Note: the PDK is modified. The flow below ran on ASAP7 with modified .lib files, in which the cells' delays, pin capacitances and power were randomly rescaled. The results are therefore not those of the original ASAP7. The other PDK files (.lef, .gds, wire RC) are unchanged.

[config.mk]
export PLATFORM = asap7
export DESIGN_NAME = diff_dec
export DESIGN_NICKNAME = d
export VERILOG_FILES = /design/src/rtl/diff_dec.sv
export SDC_FILE = /design/constraint.sdc
export NUM_CORES = 1
export LEC_CHECK = 0
export BC_NLDM_LIB_FILES = /design/modified/asap7sc7p5t_AO_RVT_FF_nldm_211120.lib /design/modified/asap7sc7p5t_INVBUF_RVT_FF_nldm_220122.lib /design/modified/asap7sc7p5t_OA_RVT_FF_nldm_211120.lib /design/modified/asap7sc7p5t_SIMPLE_RVT_FF_nldm_211120.lib /design/modified/asap7sc7p5t_SEQ_RVT_FF_nldm_220123.lib
export BUFFER_PORTS_ARGS = -buffer_cell BUFx2_ASAP7_75t_R
export CAP_MARGIN = 20
export CORE_UTILIZATION = 45
export CORNER = BC
export DETAILED_ROUTE_END_ITERATION = 8
export GPL_ROUTABILITY_DRIVEN = 0
export PLACE_DENSITY = 0.69
export REMOVE_ABC_BUFFERS = 1
export SYNTH_ARGS = -nofsm -noshare
export SYNTH_HDL_FRONTEND = slang
export SYNTH_SLANG_ARGS = --single-unit
[constraint.sdc]
# times in ps, capacitances in fF
create_clock -name clock -period 590 [get_ports clock]
set_input_delay 177 -clock clock [delete_from_list [all_inputs] [get_ports clock]]
set_output_delay 177 -clock clock [all_outputs]
set_load 2 [all_outputs]
[src/rtl/diff_dec.sv]
// -----------------------------------------------------------------------------
// diff_dec -- differential line decoder with frame synchroniser
//
// Purpose:
//   Recovers data bits from a differentially encoded serial line (a decoded
//   bit is the XOR of the current and previous line bits). It searches the
//   decoded stream for an 8-bit sync word, MSB first. After a match it emits
//   FRAME_LEN payload bits and then resumes the search.
//
// Parameters:
//   SYNC_WORD  8-bit decoded frame-sync pattern, MSB first (default 8'hA7)
//   FRAME_LEN  payload bits per frame, legal range 1..255 (default 16)
//
// Ports:
//   clock      single clock, all state updates on the rising edge
//   reset      asynchronous, active-low reset
//   enable     bit strobe; state advances only on edges where enable=1
//   in         differentially encoded line bit
//   out        decoded payload bit (registered, holds while idle)
//   out_valid  out carries a payload bit this cycle
//   sync_det   one-cycle pulse after the sync word has been matched
//   frame_end  one-cycle pulse coincident with the last payload bit
//   locked     high while the decoder is inside a frame payload
//   frame_cnt  completed-frame count, saturating at 255
//
// Configuration:
//   DIFF_DEC_STATS_EN  when defined, builds the saturating completed-frame
//                      counter. When undefined, frame_cnt is tied to 0 and
//                      no counter logic exists.
//
// Handshake:
//   There is no back-pressure. A bit is accepted on every rising edge where
//   enable=1. The pulse outputs (out_valid, sync_det, frame_end) describe the
//   bit accepted on the previous edge and stay high for exactly one cycle.
//   On an edge with enable=0 they return to 0, and all other state holds.
// -----------------------------------------------------------------------------
module diff_dec #(
    parameter logic [7:0] SYNC_WORD = 8'hA7,
    parameter int         FRAME_LEN = 16
) (
    input  logic       clock,
    input  logic       reset,
    input  logic       enable,
    input  logic       in,
    output logic       out,
    output logic       out_valid,
    output logic       sync_det,
    output logic       frame_end,
    output logic       locked,
    output logic [7:0] frame_cnt
);

    typedef enum logic {
        SEARCH  = 1'b0,
        PAYLOAD = 1'b1
    } state_t;

    // Index of the final payload bit within a frame.
    localparam logic [7:0] LAST_BIT = 8'(FRAME_LEN - 1);

    state_t     state_q,     state_d;
    logic       prev_q,      prev_d;
    logic [7:0] sr_q,        sr_d;
    logic [7:0] bit_cnt_q,   bit_cnt_d;
    logic       out_q,       out_d;
    logic       out_valid_q, out_valid_d;
    logic       sync_det_q,  sync_det_d;
    logic       frame_end_q, frame_end_d;

    logic       dec_bit;
    logic [7:0] shifted;

    // The sync compare looks at the register as it will be after this shift.
    // The bit that falls off the top of sr is therefore never read.
    logic       sr_msb_unused;
    assign sr_msb_unused = sr_q[7];

    always_comb begin
        dec_bit     = in ^ prev_q;
        shifted     = {sr_q[6:0], dec_bit};

        state_d     = state_q;
        prev_d      = prev_q;
        sr_d        = sr_q;
        bit_cnt_d   = bit_cnt_q;
        out_d       = out_q;
        out_valid_d = 1'b0;
        sync_det_d  = 1'b0;
        frame_end_d = 1'b0;

        if (enable) begin
            prev_d = in;
            sr_d   = shifted;
            case (state_q)
                SEARCH: begin
                    // The sync bits are consumed here and never reach out.
                    if (shifted == SYNC_WORD) begin
                        state_d    = PAYLOAD;
                        bit_cnt_d  = 8'd0;
                        sync_det_d = 1'b1;
                    end
                end
                PAYLOAD: begin
                    // Sync patterns inside the payload are not examined.
                    out_d       = dec_bit;
                    out_valid_d = 1'b1;
                    bit_cnt_d   = bit_cnt_q + 8'd1;
                    if (bit_cnt_q == LAST_BIT) begin
                        // Clearing sr makes the search start fresh with the
                        // next bit, so a back-to-back sync is caught.
                        frame_end_d = 1'b1;
                        state_d     = SEARCH;
                        sr_d        = 8'd0;
                    end
                end
                default: begin
                    state_d = SEARCH;
                end
            endcase
        end
    end

    always_ff @(posedge clock or negedge reset) begin
        if (!reset) begin
            state_q     <= SEARCH;
            prev_q      <= 1'b0;
            sr_q        <= 8'd0;
            bit_cnt_q   <= 8'd0;
            out_q       <= 1'b0;
            out_valid_q <= 1'b0;
            sync_det_q  <= 1'b0;
            frame_end_q <= 1'b0;
        end else begin
            state_q     <= state_d;
            prev_q      <= prev_d;
            sr_q        <= sr_d;
            bit_cnt_q   <= bit_cnt_d;
            out_q       <= out_d;
            out_valid_q <= out_valid_d;
            sync_det_q  <= sync_det_d;
            frame_end_q <= frame_end_d;
        end
    end

`ifdef DIFF_DEC_STATS_EN
    logic [7:0] frame_cnt_q, frame_cnt_d;

    // Counts on the same edge that raises frame_end. The count holds at 255.
    always_comb begin
        frame_cnt_d = frame_cnt_q;
        if (frame_end_d && (frame_cnt_q != 8'hFF)) begin
            frame_cnt_d = frame_cnt_q + 8'd1;
        end
    end

    always_ff @(posedge clock or negedge reset) begin
        if (!reset) begin
            frame_cnt_q <= 8'd0;
        end else begin
            frame_cnt_q <= frame_cnt_d;
        end
    end

    assign frame_cnt = frame_cnt_q;
`else
    assign frame_cnt = 8'd0;
`endif

    assign out       = out_q;
    assign out_valid = out_valid_q;
    assign sync_det  = sync_det_q;
    assign frame_end = frame_end_q;
    // The state register itself drives locked, so locked is a flop output.
    assign locked    = (state_q == PAYLOAD);

endmodule
[asap7_excerpts/config.mk]
# From asap7/config.mk (excerpt)
# A value set with ?= is a default, which the design's own settings replace.
export DONT_USE_CELLS          = *x1p*_ASAP7* *xp*_ASAP7*
export DONT_USE_CELLS          += SDF* ICG*
export PLACE_DENSITY ?= 0.60
export MIN_ROUTING_LAYER       ?= M2
export MIN_CLK_ROUTING_LAYER   ?= M4
export MAX_ROUTING_LAYER       ?= M7
[asap7_excerpts/tech.lef]
# From asap7/lef/asap7_tech_1x_201209.lef (excerpt)
LAYER M2
  TYPE ROUTING ;
  DIRECTION HORIZONTAL ;
  WIDTH 0.018 ;
  PITCH 0.045 0.036 ;
END M2
LAYER M3
  TYPE ROUTING ;
  DIRECTION VERTICAL ;
  PITCH 0.036 ;
  WIDTH 0.018 ;
END M3
LAYER M4
  TYPE ROUTING ;
  DIRECTION HORIZONTAL ;
  PITCH 0.048 ;
  WIDTH 0.024 ;
END M4
LAYER M5
  TYPE ROUTING ;
  DIRECTION VERTICAL ;
  PITCH 0.048 ;
  WIDTH 0.024 ;
END M5
LAYER M6
  TYPE ROUTING ;
  DIRECTION HORIZONTAL ;
  PITCH 0.064 ;
  WIDTH 0.032 ;
END M6
LAYER M7
  TYPE ROUTING ;
  DIRECTION VERTICAL ;
  PITCH 0.064 ;
  WIDTH 0.032 ;
  TYPE ROUTING ;
  DIRECTION VERTICAL ;
END M7
# From asap7/lef/asap7sc7p5t_28_R_1x_220121a.lef (excerpt)
SITE asap7sc7p5t
  CLASS CORE ;
  SIZE 0.054 BY 0.270 ;
END asap7sc7p5t
[asap7_excerpts/setRC.tcl]
# From asap7/setRC.tcl (excerpt)
# Resistance in kohm and capacitance in fF, per um of wire. Final timing uses extracted values instead.
set_layer_rc -layer M2 -resistance 4.62311E-02 -capacitance 1.84542E-01
set_layer_rc -layer M3 -resistance 3.63251E-02 -capacitance 1.53955E-01
set_layer_rc -layer M4 -resistance 2.03083E-02 -capacitance 1.89434E-01
set_layer_rc -layer M5 -resistance 1.93005E-02 -capacitance 1.71593E-01
set_layer_rc -layer M6 -resistance 1.18619E-02 -capacitance 1.76146E-01
set_layer_rc -layer M7 -resistance 1.25311E-02 -capacitance 1.47030E-01
set_wire_rc -signal -resistance 3.23151E-02 -capacitance 1.73323E-01
set_wire_rc -clock -resistance 5.13971E-02 -capacitance 1.44549E-01
[asap7_excerpts/modified/cells.lib]
/* modified .lib: these are not the original PDK's values */
/* Excerpt of the modified library that the flow read. Cells: for some kinds of gate, the type with
   the most instances after synthesis (run 1). It also covers part of the worst setup path after
   synthesis (run 1). Delay tables are given for some arcs of that path, cut to the rows and columns
   near its slews and loads. Of an arc's conditions, only those that set its delay on the path are
   kept. The other tables are samples, cut to their first index points. All files have the units and
   conditions of the first. Other cells, attributes and tables are omitted. */
/* /design/modified/asap7sc7p5t_AO_RVT_FF_nldm_211120.lib (modified) */
library (asap7sc7p5t_AO_RVT_FF_nldm_211120) {
  delay_model : table_lookup;
  capacitive_load_unit (1,ff);
  leakage_power_unit : "1pW";
  time_unit : "1ps";
  voltage_unit : "1V";
  nom_voltage : 0.77;
  lu_table_template (delay_template_7x7_x1) {
    variable_1 : input_net_transition;
    variable_2 : total_output_net_capacitance;
  }
  cell (AO21x1_ASAP7_75t_R) {
    area : 0.08748;
    leakage_power () {
      value : 133.685;
    }
    pin (Y) {
      direction : output;
      function : "(A1 * A2) + (B)";
      max_capacitance : 46.08;
    }
    pin (A1) {
      direction : input;
      capacitance : 0.527007;
    }
    pin (A2) {
      direction : input;
      capacitance : 0.539047;
    }
    pin (B) {
      direction : input;
      capacitance : 0.539294;
    }
  }
  cell (AO32x1_ASAP7_75t_R) {
    area : 0.11664;
    pin (Y) {
      direction : output;
      function : "(A1 * A2 * A3) + (B1 * B2)";
      max_capacitance : 46.08;
      timing () {
        related_pin : "B1";
        timing_sense : positive_unate;
        timing_type : combinational;
        when : "(A1 * A2 * !A3 * B2)";
        cell_fall (delay_template_7x7_x1) {
          index_1 ("20, 40, 80");
          index_2 ("0.72, 1.44");
          values ( \
            "27.0634, 29.7441", \
            "33.2313, 35.9095", \
            "41.516, 44.3797" \
          );
        }
      }
    }
    pin (A1) {
      direction : input;
      capacitance : 0.472543;
    }
    pin (A2) {
      direction : input;
      capacitance : 0.399276;
    }
    pin (A3) {
      direction : input;
      capacitance : 0.439831;
    }
    pin (B1) {
      direction : input;
      capacitance : 0.413023;
    }
    pin (B2) {
      direction : input;
      capacitance : 0.376626;
    }
  }
  cell (AOI21x1_ASAP7_75t_R) {
    area : 0.11664;
    pin (Y) {
      direction : output;
      function : "(!A1 * !B) + (!A2 * !B)";
      max_capacitance : 23.04;
      timing () {
        related_pin : "A2";
        timing_sense : negative_unate;
        timing_type : combinational;
        cell_fall (delay_template_7x7_x1) {
          index_1 ("20, 40");
          index_2 ("2.88, 5.76");
          values ( \
            "14.5056, 21.0012", \
            "17.5194, 24.8763" \
          );
        }
      }
    }
    pin (A1) {
      direction : input;
      capacitance : 1.05382;
    }
    pin (A2) {
      direction : input;
      capacitance : 0.926304;
    }
    pin (B) {
      direction : input;
      capacitance : 1.05538;
    }
  }
}
/* /design/modified/asap7sc7p5t_INVBUF_RVT_FF_nldm_220122.lib (modified) */
library (asap7sc7p5t_INVBUF_RVT_FF_nldm_211120) {
  lu_table_template (delay_template_7x7_x1) {
    variable_1 : input_net_transition;
    variable_2 : total_output_net_capacitance;
  }
  power_lut_template (power_template_7x7_x1) {
    variable_1 : input_transition_time;
    variable_2 : total_output_net_capacitance;
  }
  cell (BUFx2_ASAP7_75t_R) {
    area : 0.0729;
    leakage_power () {
      value : 77.411;
    }
    pin (Y) {
      direction : output;
      function : "A";
      max_capacitance : 92.16;
    }
    pin (A) {
      direction : input;
      capacitance : 0.4097;
    }
  }
  cell (BUFx6f_ASAP7_75t_R) {
    area : 0.1458;
    pin (Y) {
      direction : output;
      function : "A";
      max_capacitance : 184.32;
      timing () {
        related_pin : "A";
        timing_sense : positive_unate;
        timing_type : combinational;
        cell_fall (delay_template_7x7_x1) {
          index_1 ("10, 20, 40");
          index_2 ("2.88, 5.76");
          values ( \
            "23.3889, 26.2222", \
            "28.771, 31.6482", \
            "36.4957, 39.5325" \
          );
        }
      }
    }
    pin (A) {
      direction : input;
      capacitance : 0.946544;
    }
  }
  cell (INVx1_ASAP7_75t_R) {
    area : 0.04374;
    leakage_power () {
      value : 34.247;
    }
    pin (Y) {
      direction : output;
      function : "!A";
      max_capacitance : 46.08;
      timing () {
        related_pin : "A";
        timing_sense : negative_unate;
        timing_type : combinational;
        cell_rise (delay_template_7x7_x1) {
          index_1 ("5, 10, 20");
          index_2 ("0.72, 1.44");
          values ( \
            "7.72209, 10.6583", \
            "9.9196, 13.1586", \
            "13.0295, 17.3319" \
          );
        }
      }
      internal_power () {
        related_pin : "A";
        rise_power (power_template_7x7_x1) {
          index_1 ("5, 10");
          index_2 ("0.72, 1.44, 2.88");
          values ( \
            "0.12333, 0.127019, 0.130045", \
            "0.118746, 0.120966, 0.123212" \
          );
        }
      }
    }
    pin (A) {
      direction : input;
      capacitance : 0.485438;
    }
  }
}
/* /design/modified/asap7sc7p5t_OA_RVT_FF_nldm_211120.lib (modified) */
library (asap7sc7p5t_OA_RVT_FF_nldm_211120) {
  lu_table_template (delay_template_7x7_x1) {
    variable_1 : input_net_transition;
    variable_2 : total_output_net_capacitance;
  }
  cell (OAI22x1_ASAP7_75t_R) {
    area : 0.1458;
    leakage_power () {
      value : 189.723;
    }
    pin (Y) {
      direction : output;
      function : "(!A1 * !A2) + (!B1 * !B2)";
      max_capacitance : 46.08;
      timing () {
        related_pin : "A1";
        timing_sense : negative_unate;
        timing_type : combinational;
        cell_rise (delay_template_7x7_x1) {
          index_1 ("5, 10");
          index_2 ("0.72, 1.44");
          values ( \
            "10.6772, 13.5301", \
            "12.2539, 15.0985" \
          );
        }
      }
    }
    pin (A1) {
      direction : input;
      capacitance : 1.2695;
    }
    pin (A2) {
      direction : input;
      capacitance : 1.4153;
    }
    pin (B1) {
      direction : input;
      capacitance : 1.17065;
    }
    pin (B2) {
      direction : input;
      capacitance : 1.32422;
    }
  }
}
/* /design/modified/asap7sc7p5t_SIMPLE_RVT_FF_nldm_211120.lib (modified) */
library (asap7sc7p5t_SIMPLE_RVT_FF_nldm_250407) {
  lu_table_template (delay_template_7x7) {
    variable_1 : input_net_transition;
    variable_2 : total_output_net_capacitance;
  }
  power_lut_template (power_template_7x7) {
    variable_1 : input_transition_time;
    variable_2 : total_output_net_capacitance;
  }
  cell (AND3x1_ASAP7_75t_R) {
    area : 0.08748;
    cell_leakage_power : 63.1927;
    leakage_power () {
      value : 63.1927;
    }
    pin (Y) {
      direction : output;
      function : "(A * B * C)";
      max_capacitance : 46.08;
      internal_power () {
        related_pin : "C";
        rise_power (power_template_7x7) {
          index_1 ("5, 10");
          index_2 ("0.72, 1.44, 2.88");
          values ( \
            "0.311427, 0.319885, 0.33009", \
            "0.302244, 0.310611, 0.320848" \
          );
        }
      }
    }
    pin (A) {
      direction : input;
      capacitance : 0.692521;
    }
    pin (B) {
      direction : input;
      capacitance : 0.649194;
    }
    pin (C) {
      direction : input;
      capacitance : 0.684142;
    }
  }
  cell (AND5x2_ASAP7_75t_R) {
    area : 0.2916;
    pin (Y) {
      direction : output;
      function : "(A * B * C * D * E)";
      max_capacitance : 368.64;
      timing () {
        related_pin : "E";
        timing_sense : positive_unate;
        timing_type : combinational;
        cell_rise (delay_template_7x7) {
          index_1 ("20, 40");
          index_2 ("5.76, 11.52");
          values ( \
            "52.7506, 65.3856", \
            "55.2002, 67.8588" \
          );
        }
      }
    }
    pin (A) {
      direction : input;
      capacitance : 1.15183;
    }
    pin (B) {
      direction : input;
      capacitance : 1.10092;
    }
    pin (C) {
      direction : input;
      capacitance : 1.13461;
    }
    pin (D) {
      direction : input;
      capacitance : 1.09932;
    }
    pin (E) {
      direction : input;
      capacitance : 1.08689;
    }
  }
  cell (NAND2x2_ASAP7_75t_R) {
    area : 0.1458;
    cell_leakage_power : 213.229;
    leakage_power () {
      value : 213.229;
    }
    pin (Y) {
      direction : output;
      function : "(!A) + (!B)";
      max_capacitance : 92.16;
      timing () {
        related_pin : "A";
        timing_sense : negative_unate;
        timing_type : combinational;
        cell_rise (delay_template_7x7) {
          index_1 ("5, 10");
          index_2 ("1.44, 2.88");
          values ( \
            "10.244, 12.9274", \
            "12.4337, 15.1334" \
          );
        }
      }
    }
    pin (A) {
      direction : input;
      capacitance : 1.95215;
    }
    pin (B) {
      direction : input;
      capacitance : 2.06624;
    }
  }
  cell (NOR2x1_ASAP7_75t_R) {
    area : 0.08748;
    cell_leakage_power : 74.3141;
    leakage_power () {
      value : 74.3141;
    }
    pin (Y) {
      direction : output;
      function : "(!A * !B)";
      max_capacitance : 46.08;
      timing () {
        related_pin : "A";
        timing_sense : negative_unate;
        timing_type : combinational;
        cell_rise (delay_template_7x7) {
          index_1 ("5, 10");
          index_2 ("0.72, 1.44");
          values ( \
            "12.8365, 16.4104", \
            "15.1422, 18.8302" \
          );
        }
      }
    }
    pin (A) {
      direction : input;
      capacitance : 0.751714;
    }
    pin (B) {
      direction : input;
      capacitance : 0.761891;
    }
  }
  cell (OR2x2_ASAP7_75t_R) {
    area : 0.08748;
    cell_leakage_power : 119.615;
    leakage_power () {
      value : 119.615;
    }
    pin (Y) {
      direction : output;
      function : "(A) + (B)";
      max_capacitance : 92.16;
      timing () {
        related_pin : "A";
        timing_sense : positive_unate;
        timing_type : combinational;
        cell_rise (delay_template_7x7) {
          index_1 ("5, 10");
          index_2 ("1.44, 2.88");
          values ( \
            "16.8548, 19.634", \
            "18.6964, 21.4684" \
          );
        }
      }
    }
    pin (A) {
      direction : input;
      capacitance : 0.401883;
    }
    pin (B) {
      direction : input;
      capacitance : 0.400429;
    }
  }
  cell (TIEHIx1_ASAP7_75t_R) {
    area : 0.04374;
    cell_leakage_power : 0.873494;
    leakage_power () {
      value : 0.873494;
    }
    pin (H) {
      direction : output;
      function : "1";
    }
  }
  cell (XNOR2x1_ASAP7_75t_R) {
    area : 0.17496;
    cell_leakage_power : 171.061;
    leakage_power () {
      value : 171.061;
    }
    pin (Y) {
      direction : output;
      function : "(A * B) + (!A * !B)";
      max_capacitance : 46.08;
      timing () {
        related_pin : "B";
        timing_sense : positive_unate;
        timing_type : combinational;
        when : "A";
        cell_rise (delay_template_7x7) {
          index_1 ("5, 10");
          index_2 ("1.44, 2.88, 5.76");
          values ( \
            "28.8558, 33.3483, 41.164", \
            "30.5411, 35.0405, 42.8892" \
          );
        }
      }
    }
    pin (A) {
      direction : input;
      capacitance : 1.36179;
    }
    pin (B) {
      direction : input;
      capacitance : 1.37638;
    }
  }
}
/* /design/modified/asap7sc7p5t_SEQ_RVT_FF_nldm_220123.lib (modified) */
library (asap7sc7p5t_SEQ_RVT_FF_nldm_220123) {
  lu_table_template (delay_template_7x7) {
    variable_1 : input_net_transition;
    variable_2 : total_output_net_capacitance;
  }
  power_lut_template (passive_power_template_7x1) {
    variable_1 : input_transition_time;
  }
  cell (DFFASRHQNx1_ASAP7_75t_R) {
    area : 0.37908;
    leakage_power () {
      value : 303.167;
    }
    pin (QN) {
      direction : output;
      function : "IQN";
      max_capacitance : 46.08;
      timing () {
        related_pin : "CLK";
        timing_sense : non_unate;
        timing_type : rising_edge;
        cell_rise (delay_template_7x7) {
          index_1 ("5, 10, 20");
          index_2 ("0.72, 1.44, 2.88");
          values ( \
            "39.1605, 42.9043, 49.0837", \
            "40.7665, 44.5211, 50.7034", \
            "43.6368, 47.3918, 53.5736" \
          );
        }
      }
    }
    pin (CLK) {
      direction : input;
      capacitance : 0.372332;
      internal_power () {
        when : "(!D * !RESETN * !SETN * !QN)";
        rise_power (passive_power_template_7x1) {
          index_1 ("5, 10, 20");
          values ( \
            "0.20739, 0.204389, 0.201483" \
          );
        }
      }
    }
    pin (D) {
      direction : input;
      capacitance : 0.461337;
    }
    pin (RESETN) {
      direction : input;
      capacitance : 0.594153;
    }
    pin (SETN) {
      direction : input;
      capacitance : 0.8617;
    }
    ff (IQN,IQNN) {
      clear : "!SETN";
      clocked_on : "CLK";
      next_state : "!D";
      preset : "!RESETN";
    }
  }
}
(results with the modified .lib)
## Word-level counts from Yosys, hierarchy flattened

Cells that the tools add are included.

| word-level totals | value |
|---|---|
| bits in read-only memories | 0 |
| bits in latches | 0 |
| bits in writable memories | 0 |
| register bits | 21 |
| output and inout port bits | 13 |
| memories | 0 |

| operators by class | value |
|---|---|
| muxes and demuxes | 14 |
| divide/modulo/power cells | 0 |
| reduce and logical (&&, ||, !) cells | 2 |
| $mul | 0 |
| $lt $le $gt $ge | 0 |
| shift operators | 0 |
| bitwise logic cells | 2 |
| eq/ne operators | 3 |
| add/sub/neg operators | 1 |

Operators by type and width:

| cell | number |
|---|---|
| case mux 8 bit (2 select lines) | 1 |
| two-way mux 7 bit | 2 |
| two-way mux 1 bit | 9 |
| adder 8 x 1 -> 8 bit (second input constant) | 1 |
| equality test 8 x 4 -> 1 bit (second input constant) | 1 |
| equality test 8 bit (second input constant) | 1 |
| two-way mux 8 bit | 1 |
| AND reduction 2 bit | 2 |
| != test 2 bit (second input constant) | 1 |
| case mux 1 bit (2 select lines) | 1 |
| NOT 1 bit | 1 |
| XOR 1 bit | 1 |

## Logic depth before layout (Yosys ltp)

Gate-level depths: netlist (run 1).

| depth | value |
|---|---|
| depth after elaboration | 5 |
| gate-level depth with buffers | 7 |
| depth with buffers taken out | 5 |

## Worst setup path before layout (run 1)

No wires, ideal clock.

| timing path | value |
|---|---|
| path kind | input-to-reg |
| from | input in |
| to | register bit_cnt_q[3] |
| buffers on the path | 1 |
| cell stages on the path | 5 |
| arrival time | 323.5 ps |
| required time | 584.4 ps |
| library setup time | 5.6 ps |
| path slack | 260.8 ps |
| cells stage by stage | XNOR2x1 > AND5x2 > AOI21x1 > AO32x1 > BUFx6f |

| on the way | value |
|---|---|
| cells in the longest elaborated chain, start to end | 4 |

Ends and longest elaborated chain:

| item | RTL line | text |
|---|---|---|
| start, declared | 44 | `input logic in,` |
| XOR 1 bit | 79 | `dec_bit = in ^ prev_q;` |
| equality test 8 bit | 97 | `if (shifted == SYNC_WORD) begin` |
| != test 2 bit (no source line) | - |  |
| AND reduction 2 bit (no source line) | - |  |
| end signal, assigned | 137 | `bit_cnt_q <= bit_cnt_d;` |
| end, declared | 64 | `logic [7:0] bit_cnt_q, bit_cnt_d;` |

Every way passes these cells.
A chain may end at the register's enable or synchronous reset.

## Worst setup path after layout (run 1)

| timing path | value |
|---|---|
| from | register state_q (netlist: locked) |
| to | output locked |

RTL lines:

| item | RTL line | text |
|---|---|---|
| start, declared | 61 | `state_t state_q, state_d;` |
| start signal, assigned | 134 | `state_q <= state_d;` |
| end, declared | 49 | `output logic locked,` |

No word-level cell between the ends.

## The excerpt's cells in the synthesized netlist (run 1)

Instances and area:

| cell | number | area (um^2) |
|---|---|---|
| DFFASRHQNx1 | 21 | 7.961 |
| INVx1 | 17 | 0.744 |
| AND3x1 | 11 | 0.962 |
| BUFx2 | 9 | 0.656 |
| OAI22x1 | 5 | 0.729 |
| AO21x1 | 5 | 0.437 |
| AOI21x1 | 3 | 0.350 |
| AO32x1 | 2 | 0.233 |
| NOR2x1 | 2 | 0.175 |
| OR2x2 | 2 | 0.175 |
| AND5x2 | 1 | 0.292 |
| XNOR2x1 | 1 | 0.175 |
| BUFx6f | 1 | 0.146 |
| NAND2x2 | 1 | 0.146 |
| TIEHIx1 | 1 | 0.044 |
| types not in the excerpt (17) | 26 | 3.149 |
| all cells | 108 | 16.373 |

## Worst setup path after synthesis (run 1), arc by arc

No wires, ideal clock.

| start of the path | value |
|---|---|
| path kind | input-to-reg |
| arrival at the input port | 177.0 ps |

Arcs:

| cell | timing arc | edge in and out | input transition (ps) | fanout | output load (fF) | cell delay (ps) | arrival at the output (ps) |
|---|---|---|---|---|---|---|---|
| XNOR2x1 | B to Y | rise to rise | 0.0 | 3 | 2.14 | 29.4 | 206.4 |
| AND5x2 | E to Y | rise to rise | 39.7 | 3 | 2.54 | 48.1 | 254.4 |
| AOI21x1 | A2 to Y | rise to fall | 21.7 | 8 | 4.03 | 17.4 | 271.8 |
| AO32x1 | B1 to Y | fall to fall | 27.3 | 1 | 0.94 | 30.2 | 302.0 |
| BUFx6f | A to Y | fall to fall | 11.0 | 1 | 0.46 | 21.5 | 323.5 |

| at the end point | value |
|---|---|
| arrival time | 323.5 ps |
| required time | 584.4 ps |
| path slack | 260.8 ps |

(results with the modified .lib)
==> results.json, run 1 <==
{
  "ant_nets": 0,
  "die_area_sq_um": 64.5,
  "max_freq_mhz": 2750,
  "cts_resized": 0,
  "netlist_area_sq_um": 16.4,
  "drc_errors": 0,
  "core-area_sq_um": 35.6,
  "die_w_um": 8.03,
  "cts_tree": "built",
  "viasPerCell": 5.67,
  "hold_violations": 0,
  "netlist_instances": 108,
  "start_util": 0.460,
  "path_delay_family": "buffers and inverters",
  "period_needed_ps": 364,
  "syn_area_per_cell_sq_um": 0.152,
  "seq_area_frac_synth": 0.486,
  "final_util": 0.519,
  "comb_power_share": 0.261,
  "ys_ff_latch": 21,
  "synth_top_area_frac": 0.486,
  "wl_m4_um": 23,
  "cts.clk_slew.worst_paths_ps": 37,
  "cts_hold_buf": 0,
  "power_leakage_nw": 9.60,
  "status": "completed",
  "setup_viol": 0,
  "num_io_pins": 17,
  "p_sw_mw": 0.0325,
  "clk_latency_ps": 57,
  "rows": 22,
  "grt_start_max_net_pins": 22,
  "crit_path_start_kind": "flip-flop",
  "timing.setup.tns_ps": 0,
  "hold_slack_ps": 44.2,
  "drive_above_1_share": 0.187,
  "place_ws_ps": 224,
  "drt-wirelength-per-cell_um": 1.42,
  "crit_path_max_fanout": 11,
  "synth.area.top_cells": "DFFASRHQNx1 49%, AND3x1 5.9%, INVx1 4.5%",
  "arrival_ps": 187,
  "max-vdd-ir-drop_v": 0.000915,
  "intPower_mw": 0.0413,
  "grt.overflow.total": 0,
  "share_seq_of_total_power": 0.470,
  "p_total_mw": 0.0738,
  "cp.buffers_inverters": 2,
  "finClkSkew_ps": 4.05,
  "wl_m3_um": 130,
  "antenna_cells": 0,
  "ys_warn_count": 1,
  "dpl-instance-area_sq_um": 18.2,
  "period_share": 0.617,
  "slew_headroom": 0.666,
  "drt_wl_total_um": 253,
  "slew_violations": 0,
  "rsz0062_at_grt": "false",
  "critPathKind": "reg -> out",
  "io_buffers": 8,
  "yosys.area.top_type": "DFFASRHQNx1",
  "worstMarginPinSlew_ps": 107,
  "critPathMaxStageDelay_ps": 54,
  "grt.total_usage": 0.0497,
  "clk_path_buf_depth": 2,
  "htreeDepth": 1,
  "cp.required_ps": 413,
  "via_count": 1009,
  "first_iter_violations": 59,
  "crit_chain": "INVx2, BUFx2",
  "worst_slack_ps": 226,
  "finalNonFillerCells": 178,
  "dpl.hpwl_um": 192,
  "grt_pass1_vias": 985,
  "slowest_stage": "DFFASRHQNx1",
  "final_cell_mix": "21 x DFFASRHQNx1, 21 x TIEHIx1, 17 x INVx1, 12 x BUFx2, 11 x AND3x1",
  "cts_buffers": 3,
  "syn2layout_area_growth_pct": 12.8,
  "grt_pass1_wl_um": 419,
  "drt-m2-wl_um": 89,
  "final_nets": 139,
  "design_area_sq_um": 18.5,
  "die_h_um": 8.03,
  "yosysUniqueCellTypes": 32,
  "post-cts-setup-buffers": 0,
  "dp_cells": 174,
  "hold_path.class": "reg -> reg",
  "pwr-share-clk": 0.269,
  "clockRootBuffer": "BUFx2",
  "netSwitchingFraction": 0.440,
  "fillerInstances": 189,
  "p_per_area_nw_per_um2": 4000,
  "maxCapViolCount": 0,
  "cp-end-kind": "output pin",
  "dr.pass1.iters": 4,
  "cts.sinks": 21
}
[worst register-to-register path, stage by stage (launching register included)]
cell and delay, ps:
DFFASRHQNx1 62, NOR3x1 45, AND3x1 35, AO21x1 33
OAI22x1 23
[logic make-up (layout without fill, tap and decap cells)]
group                  count (synthesis)  count (layout)  share of synthesized area
other                                  2              29                    0.00534
AO/OA/AOI/OAI                         24              24                      0.187
XOR/XNOR                               1               1                     0.0107
buffers and inverters                 32              31                      0.129
AND/OR/NAND/NOR                       28              28                      0.182
flip-flops                            21              21                      0.486
[worst paths after layout]
check	endpoint	start	slack [ps]	depth (start not counted)
worst max-delay path	locked	locked$_DFFE_PN0P_	226	2
worst min-delay path	sr_q[2]$_DFFE_PN0P_	sr_q[1]$_DFFE_PN0P_	44	1
worst max register to register	sr_q[6]$_DFFE_PN0P_	bit_cnt_q[0]$_DFFE_PN0P_	377	4
worst min register to register	sr_q[2]$_DFFE_PN0P_	sr_q[1]$_DFFE_PN0P_	44	1
max in group asynchronous	sr_q[5]$_DFFE_PN0P_	reset	434	1
min in group asynchronous	bit_cnt_q[6]$_DFFE_PN0P_	reset	135	1
[flip-flops by register name, summed over array words and instances (netlist names)]
register,count
bit_cnt_q,8
sync_det,1
out_valid,1
sr_q,7
frame_end,1
locked,1
prev_q,1
out,1
[area by class of cell]
| type | count | area, sq um | area share |
|---|---|---|---|
| tie cells | 29 | 1.27 | 0.0687 |
| multi-input cells | 53 | 6.21 | 0.336 |
| inverters | 19 | 0.875 | 0.0474 |
| repair buffers | 8 | 0.583 | 0.0316 |
| flip-flops and latches | 21 | 7.96 | 0.431 |
| well taps | 44 | 1.28 | 0.0695 |
| clock buffers | 4 | 0.292 | 0.0158 |
[metal layers]
metal	share of wire	GRT usage
M7	0	0
M6	0	0
M5	0.040	0.0218
M4	0.091	0.0151
M3	0.51	0.0978
M2	0.35	0.110
[power by group through the flow]
stage / clock [mW] / sequential [mW] / combinational (mW)
after floorplan: 0 / 0.0344 / 0.0145
after global placement: 0 / 0.0351 / 0.0188
after detailed placement: 0 / 0.0355 / 0.0191
after CTS: 0.0207 / 0.0347 / 0.0192
after global routing: 0.0217 / 0.0354 / 0.0205
final: 0.0199 / 0.0347 / 0.0193
[synthesized netlist by cell type]
master,count
INVx3,1
AND4x1,3
AO32x1,2
AO22x1,2
DFFASRHQNx1,21
NOR3x1,1
XNOR2x1,1
AND2x2,2
NAND2x2,1
OA211x2,2
NOR2x1,2
AND3x1,11
OR5x1,1
INVx2,1
AO221x1,4
AND4x2,1
AO211x2,1
AND5x2,1
AO21x1,5
OR2x2,2
BUFx12f,1
OAI22x1,5
BUFx6f,1
TIEHIx1,1
NOR2x2,1
TIELOx1,1
BUFx3,2
AOI21x1,3
INVx1,17
NAND2x1,1
AND5x1,1
BUFx2,9
No activity file was read; power rests on OpenSTA's default activity.
==> run 2: changes to the inputs <==
- ABC_AREA: unset -> 1
- clock period: 590 -> 339 ps (I/O delays scaled with it)
(results with the modified .lib)
==> results.json, run 2 <==
{
  "crit_chain": "INVx2, BUFx2",
  "viasPerCell": 5.14,
  "grt_start_max_net_pins": 22,
  "period_needed_ps": 269,
  "cp.buffers_inverters": 2,
  "p_per_area_nw_per_um2": 11900,
  "via_count": 1053,
  "worstMarginPinSlew_ps": 89.5,
  "setup_viol": 0,
  "dp_cells": 201,
  "slew_headroom": 0.720,
  "p_total_mw": 0.242,
  "path_delay_family": "flip-flops",
  "power_leakage_nw": 12.5,
  "synth.area.top_cells": "DFFASRHQNx1 44%, OAI21x1 11%, NAND2x1 10%",
  "grt.total_usage": 0.0502,
  "dpl-instance-area_sq_um": 20.1,
  "critPathKind": "reg -> out",
  "syn2layout_area_growth_pct": 11.4,
  "yosysUniqueCellTypes": 26,
  "syn_area_per_cell_sq_um": 0.138,
  "slew_violations": 0,
  "post-cts-setup-buffers": 0,
  "dpl.hpwl_um": 214,
  "clk_path_buf_depth": 2,
  "die_area_sq_um": 70.1,
  "rows": 23,
  "hold_path.class": "reg -> reg",
  "top_register": "bit_cnt_q",
  "yosys.area.top_type": "DFFASRHQNx1",
  "synthArstFlopShare": 1.00,
  "rsz0062_at_grt": "false",
  "drt-wirelength-per-cell_um": 1.24,
  "finalNonFillerCells": 205,
  "arrival_ps": 167,
  "max_freq_mhz": 3720,
  "cts.clk_slew.worst_paths_ps": 35,
  "grt_pass1_vias": 1063,
  "crit_path_max_fanout": 4,
  "ys_ff_latch": 21,
  "netlist_instances": 132,
  "synth_top_cells_by_count": "21 x DFFASRHQNx1, 21 x NAND2x1, 17 x OAI21x1, 15 x INVx1, 9 x NOR2x1",
  "cts.sinks": 21,
  "status": "completed",
  "cts_tree": "built",
  "crit_path_start_kind": "flip-flop",
  "seq_area_frac_synth": 0.436,
  "dr.pass1.iters": 2,
  "period_share": 0.793,
  "die_h_um": 8.37,
  "clockRootBuffer": "BUFx2",
  "start_util": 0.466,
  "hold_violations": 0,
  "max-vdd-ir-drop_v": 0.00266,
  "synth-main-ff-cell": "DFFASRHQNx1",
  "first_iter_violations": 17,
  "antenna_cells": 0,
  "drive_above_1_share": 0.214,
  "design_area_sq_um": 20.4,
  "largest_register_ffs": 8,
  "htreeDepth": 1,
  "core-area_sq_um": 39.2,
  "ys_warn_count": 1,
  "slowest_stage": "DFFASRHQNx1",
  "grt.overflow.total": 0,
  "final_nets": 164,
  "reg_top3": "bit_cnt_q x8, sr_q x7",
  "finClkSkew_ps": 5.36,
  "drt_wl_total_um": 255,
  "synth_top_area_frac": 0.436,
  "clk_latency_ps": 57,
  "netlist_area_sq_um": 18.3,
  "io_buffers": 8,
  "cts_buffers": 3,
  "cp.required_ps": 237,
  "critPathMaxStageDelay_ps": 60,
  "ant_nets": 0,
  "cts_hold_buf": 0,
  "timing.setup.tns_ps": 0,
  "drc_errors": 0,
  "num_io_pins": 17,
  "maxCapViolCount": 0,
  "cts_resized": 0,
  "cp-end-kind": "output pin",
  "grt_pass1_wl_um": 446,
  "die_w_um": 8.37,
  "final_cell_mix": "21 x NAND2x1, 21 x DFFASRHQNx1, 21 x TIEHIx1, 17 x OAI21x1, 15 x INVx1"
}
==> run 2: area by class of cell <==
cell class                      instances  area [sq um]
Multi-Input combinational cell         77          7.86
Timing Repair Buffer                    9         0.671
Fill cell                             221          18.9
Tie cell                               29          1.27
Sequential cell                        21          7.96
Inverter                               19         0.962
Clock buffer                            4         0.292
Tap cell                               46          1.34
==> run 2: cells by family after synthesis <==
logic type / after synthesis / share of synthesized area
flip-flops: 21 / 0.436
other: 2 / 0.00479
AND/OR/NAND/NOR: 50 / 0.260
XOR/XNOR: 1 / 0.00878
buffers and inverters: 32 / 0.129
AO/OA/AOI/OAI: 26 / 0.161
==> run 2: where the power goes <==
part	switching (mW)	internal [mW]	leakage, nW
logic	0.0726	0.0378	8.62
registers	0.0270	0.0700	3.68
clock network	0.0222	0.0127	0.155
==> run 2: metrics by stage <==
step / setup WS (ps) / util / hold WS [ps]
after global routing: 59.5 / 0.519 / 46.9
after detailed placement: 26.2 / 0.511 / 45.4
after CTS: 66.6 / 0.519 / 46.3
after floorplan: 97.3 / - / 43.2
after global placement: 30.2 / 0.511 / 45.6
final: 70.2 / 0.519 / 46.1
==> run 2: per-layer routing <==
layer  up-vias  GRT usage  share of wire  wire length [um]
M2         585      0.101           0.36                93
M4          11     0.0169          0.059                15
M3          36      0.109           0.54               137
M1         421          -              -                 -
M6           0          0              0                 0
M7           -          0              0                 0
M5           0     0.0165          0.031                 8
==> run 2: worst reg2reg max path: stages, from the launching register on <==
cell	delay (ps)
DFFASRHQNx1	65
NOR2x2	33
NAND2x2	30
OR2x2	32
NOR2x2	37
OAI21x1	25
==> run 2: worst paths after layout <==
kind	cells after the start	from	endpoint	slack [ps]
max	2	locked$_DFFE_PN0P_	locked	70
min	1	sr_q[0]$_DFFE_PN0P_	sr_q[0]$_DFFE_PN0P_	46
max reg2reg	5	bit_cnt_q[0]$_DFFE_PN0P_	sr_q[1]$_DFFE_PN0P_	101
min reg2reg	1	sr_q[0]$_DFFE_PN0P_	sr_q[0]$_DFFE_PN0P_	46
max in group asynchronous	1	reset	prev_q$_DFFE_PN0P_	259
min in group asynchronous	1	reset	bit_cnt_q[7]$_DFFE_PN0P_	58
==> run 3: changes to the inputs <==
- PLACE_DENSITY: 0.69 -> 0.71
- clock period: 339 -> 245 ps (I/O delays scaled with it)
(results with the modified .lib)
==> results.json, run 3 (synthesized netlist as in run 2, its figures left out) <==
{
  "slew_violations": 0,
  "crit_chain": "INVx2, BUFx2",
  "cts.clk_slew.worst_paths_ps": 36,
  "path_delay_family": "flip-flops",
  "place_ws_ps": -1.20,
  "ant_nets": 0,
  "drt-wirelength-per-cell_um": 1.23,
  "dp_cells": 208,
  "drive_above_1_share": 0.251,
  "reg_top3": "bit_cnt_q x8, sr_q x7",
  "worstMarginPinSlew_ps": 92.2,
  "max-vdd-ir-drop_v": 0.00348,
  "reg2reg_to": "sr_q[1]$_DFFE_PN0P_",
  "maxCapViolCount": 0,
  "top_register": "bit_cnt_q",
  "fillerInstances": 214,
  "dpl-instance-area_sq_um": 20.8,
  "seqCellArea_sq_um": 7.96,
  "cts.sinks": 21,
  "arrival_ps": 156,
  "slowest_stage": "DFFASRHQNx1",
  "worst-r2r-setup-slack_ps": 18,
  "design_area_sq_um": 21.2,
  "reg2reg_from": "bit_cnt_q[2]$_DFFE_PN0P_",
  "dpl.hpwl_um": 216,
  "cts_buffers": 3,
  "worst_slack_ps": 15.1,
  "grt_pass1_vias": 1085,
  "antenna_cells": 0,
  "clk_path_buf_depth": 2,
  "crit_path_start_kind": "flip-flop",
  "start_util": 0.466,
  "crit_path_max_fanout": 3,
  "largest_register_ffs": 8,
  "cts_resized": 0,
  "critPathKind": "reg -> out",
  "hold_violations": 0,
  "cp.required_ps": 172,
  "finClkSkew_ps": 3.39,
  "rows": 23,
  "viasPerCell": 5.09,
  "die_h_um": 8.37,
  "power_leakage_nw": 13.1,
  "final_nets": 172,
  "final_cell_mix": "21 x NAND2x1, 21 x DFFASRHQNx1, 21 x TIEHIx1, 17 x OAI21x1, 15 x INVx1",
  "clk_latency_ps": 57,
  "die_area_sq_um": 70.1,
  "max_freq_mhz": 4350,
  "cts_tree": "built",
  "drc_errors": 0,
  "status": "completed",
  "finalNonFillerCells": 213,
  "io_buffers": 8,
  "cp-end-kind": "output pin",
  "core-area_sq_um": 39.2,
  "via_count": 1084,
  "rsz0062_at_grt": "false",
  "first_iter_violations": 24,
  "grt.total_usage": 0.0522,
  "r2r_cells": 5,
  "grt_start_max_net_pins": 22,
  "dr.pass1.iters": 3,
  "critPathMaxStageDelay_ps": 52,
  "multiInputGateArea_sq_um": 7.86,
  "hold_path.class": "in -> async",
  "htreeDepth": 1,
  "die_w_um": 8.37,
  "period_needed_ps": 230,
  "syn2layout_area_growth_pct": 15.9,
  "cp.buffers_inverters": 2,
  "cts_hold_buf": 0,
  "num_io_pins": 17,
  "period_share": 0.938,
  "setup_viol": 0,
  "drt_wl_total_um": 262,
  "slew_headroom": 0.712,
  "grt.overflow.total": 0,
  "grt_pass1_wl_um": 461,
  "p_per_area_nw_per_um2": 16500,
  "clockRootBuffer": "BUFx2"
}
run 3: worst max path at each step:
| stage | from | to | cells past startpoint |
|---|---|---|---|
| detailed placement | enable | bit_cnt_q[3]$_DFFE_PN0P_ | 8 |
| finish | locked$_DFFE_PN0P_ | locked | 2 |
| floorplan | bit_cnt_q[0]$_DFFE_PN0P_ | frame_end$_DFF_PN0_ | 5 |
| global route | locked$_DFFE_PN0P_ | locked | 2 |
| global placement | enable | bit_cnt_q[5]$_DFFE_PN0P_ | 8 |
| CTS | locked$_DFFE_PN0P_ | locked | 2 |
run 3: per-layer routing:
metal | GRT usage | vias up | wire length, um
M1 | - | 437 | -
M2 | 0.112 | 609 | 104
M3 | 0.107 | 28 | 133
M4 | 0.0175 | 10 | 15
M5 | 0.0197 | 0 | 9
M6 | 0 | 0 | 0
M7 | 0 | - | 0
run 3: layout make-up:
| class | instances | area share |
|---|---|---|
| repair buffers | 17 | 0.0702 |
| well taps | 46 | 0.0634 |
| clock buffers | 4 | 0.0138 |
| flip-flops and latches | 21 | 0.376 |
| inverters | 19 | 0.0455 |
| multi-input cells | 77 | 0.371 |
| tie cells | 29 | 0.0599 |
run 3: metrics by stage:
stage	TNS (ps)	power, mW	hold slack, ps	utilization
after floorplan	0	0.261	43.2	-
after global placement	0	0.297	45.3	0.530
after detailed placement	-3.23	0.301	45.3	0.530
after CTS	0	0.351	32.1	0.540
after global routing	0	0.367	30.1	0.540
final	0	0.348	32.3	0.540
run 3: where the power goes:
group          leakage [nW]  internal (mW)  switching (mW)  total (mW)
combinational          9.28         0.0636           0.109       0.172
sequential             3.68         0.0968          0.0317       0.128
clock                 0.155         0.0175          0.0302      0.0477
run 3: timing repair:
item                                    CTS  global route
setup buffers                             1             0
endpoints found under the setup margin    1             0
endpoints found under the hold margin     0             0
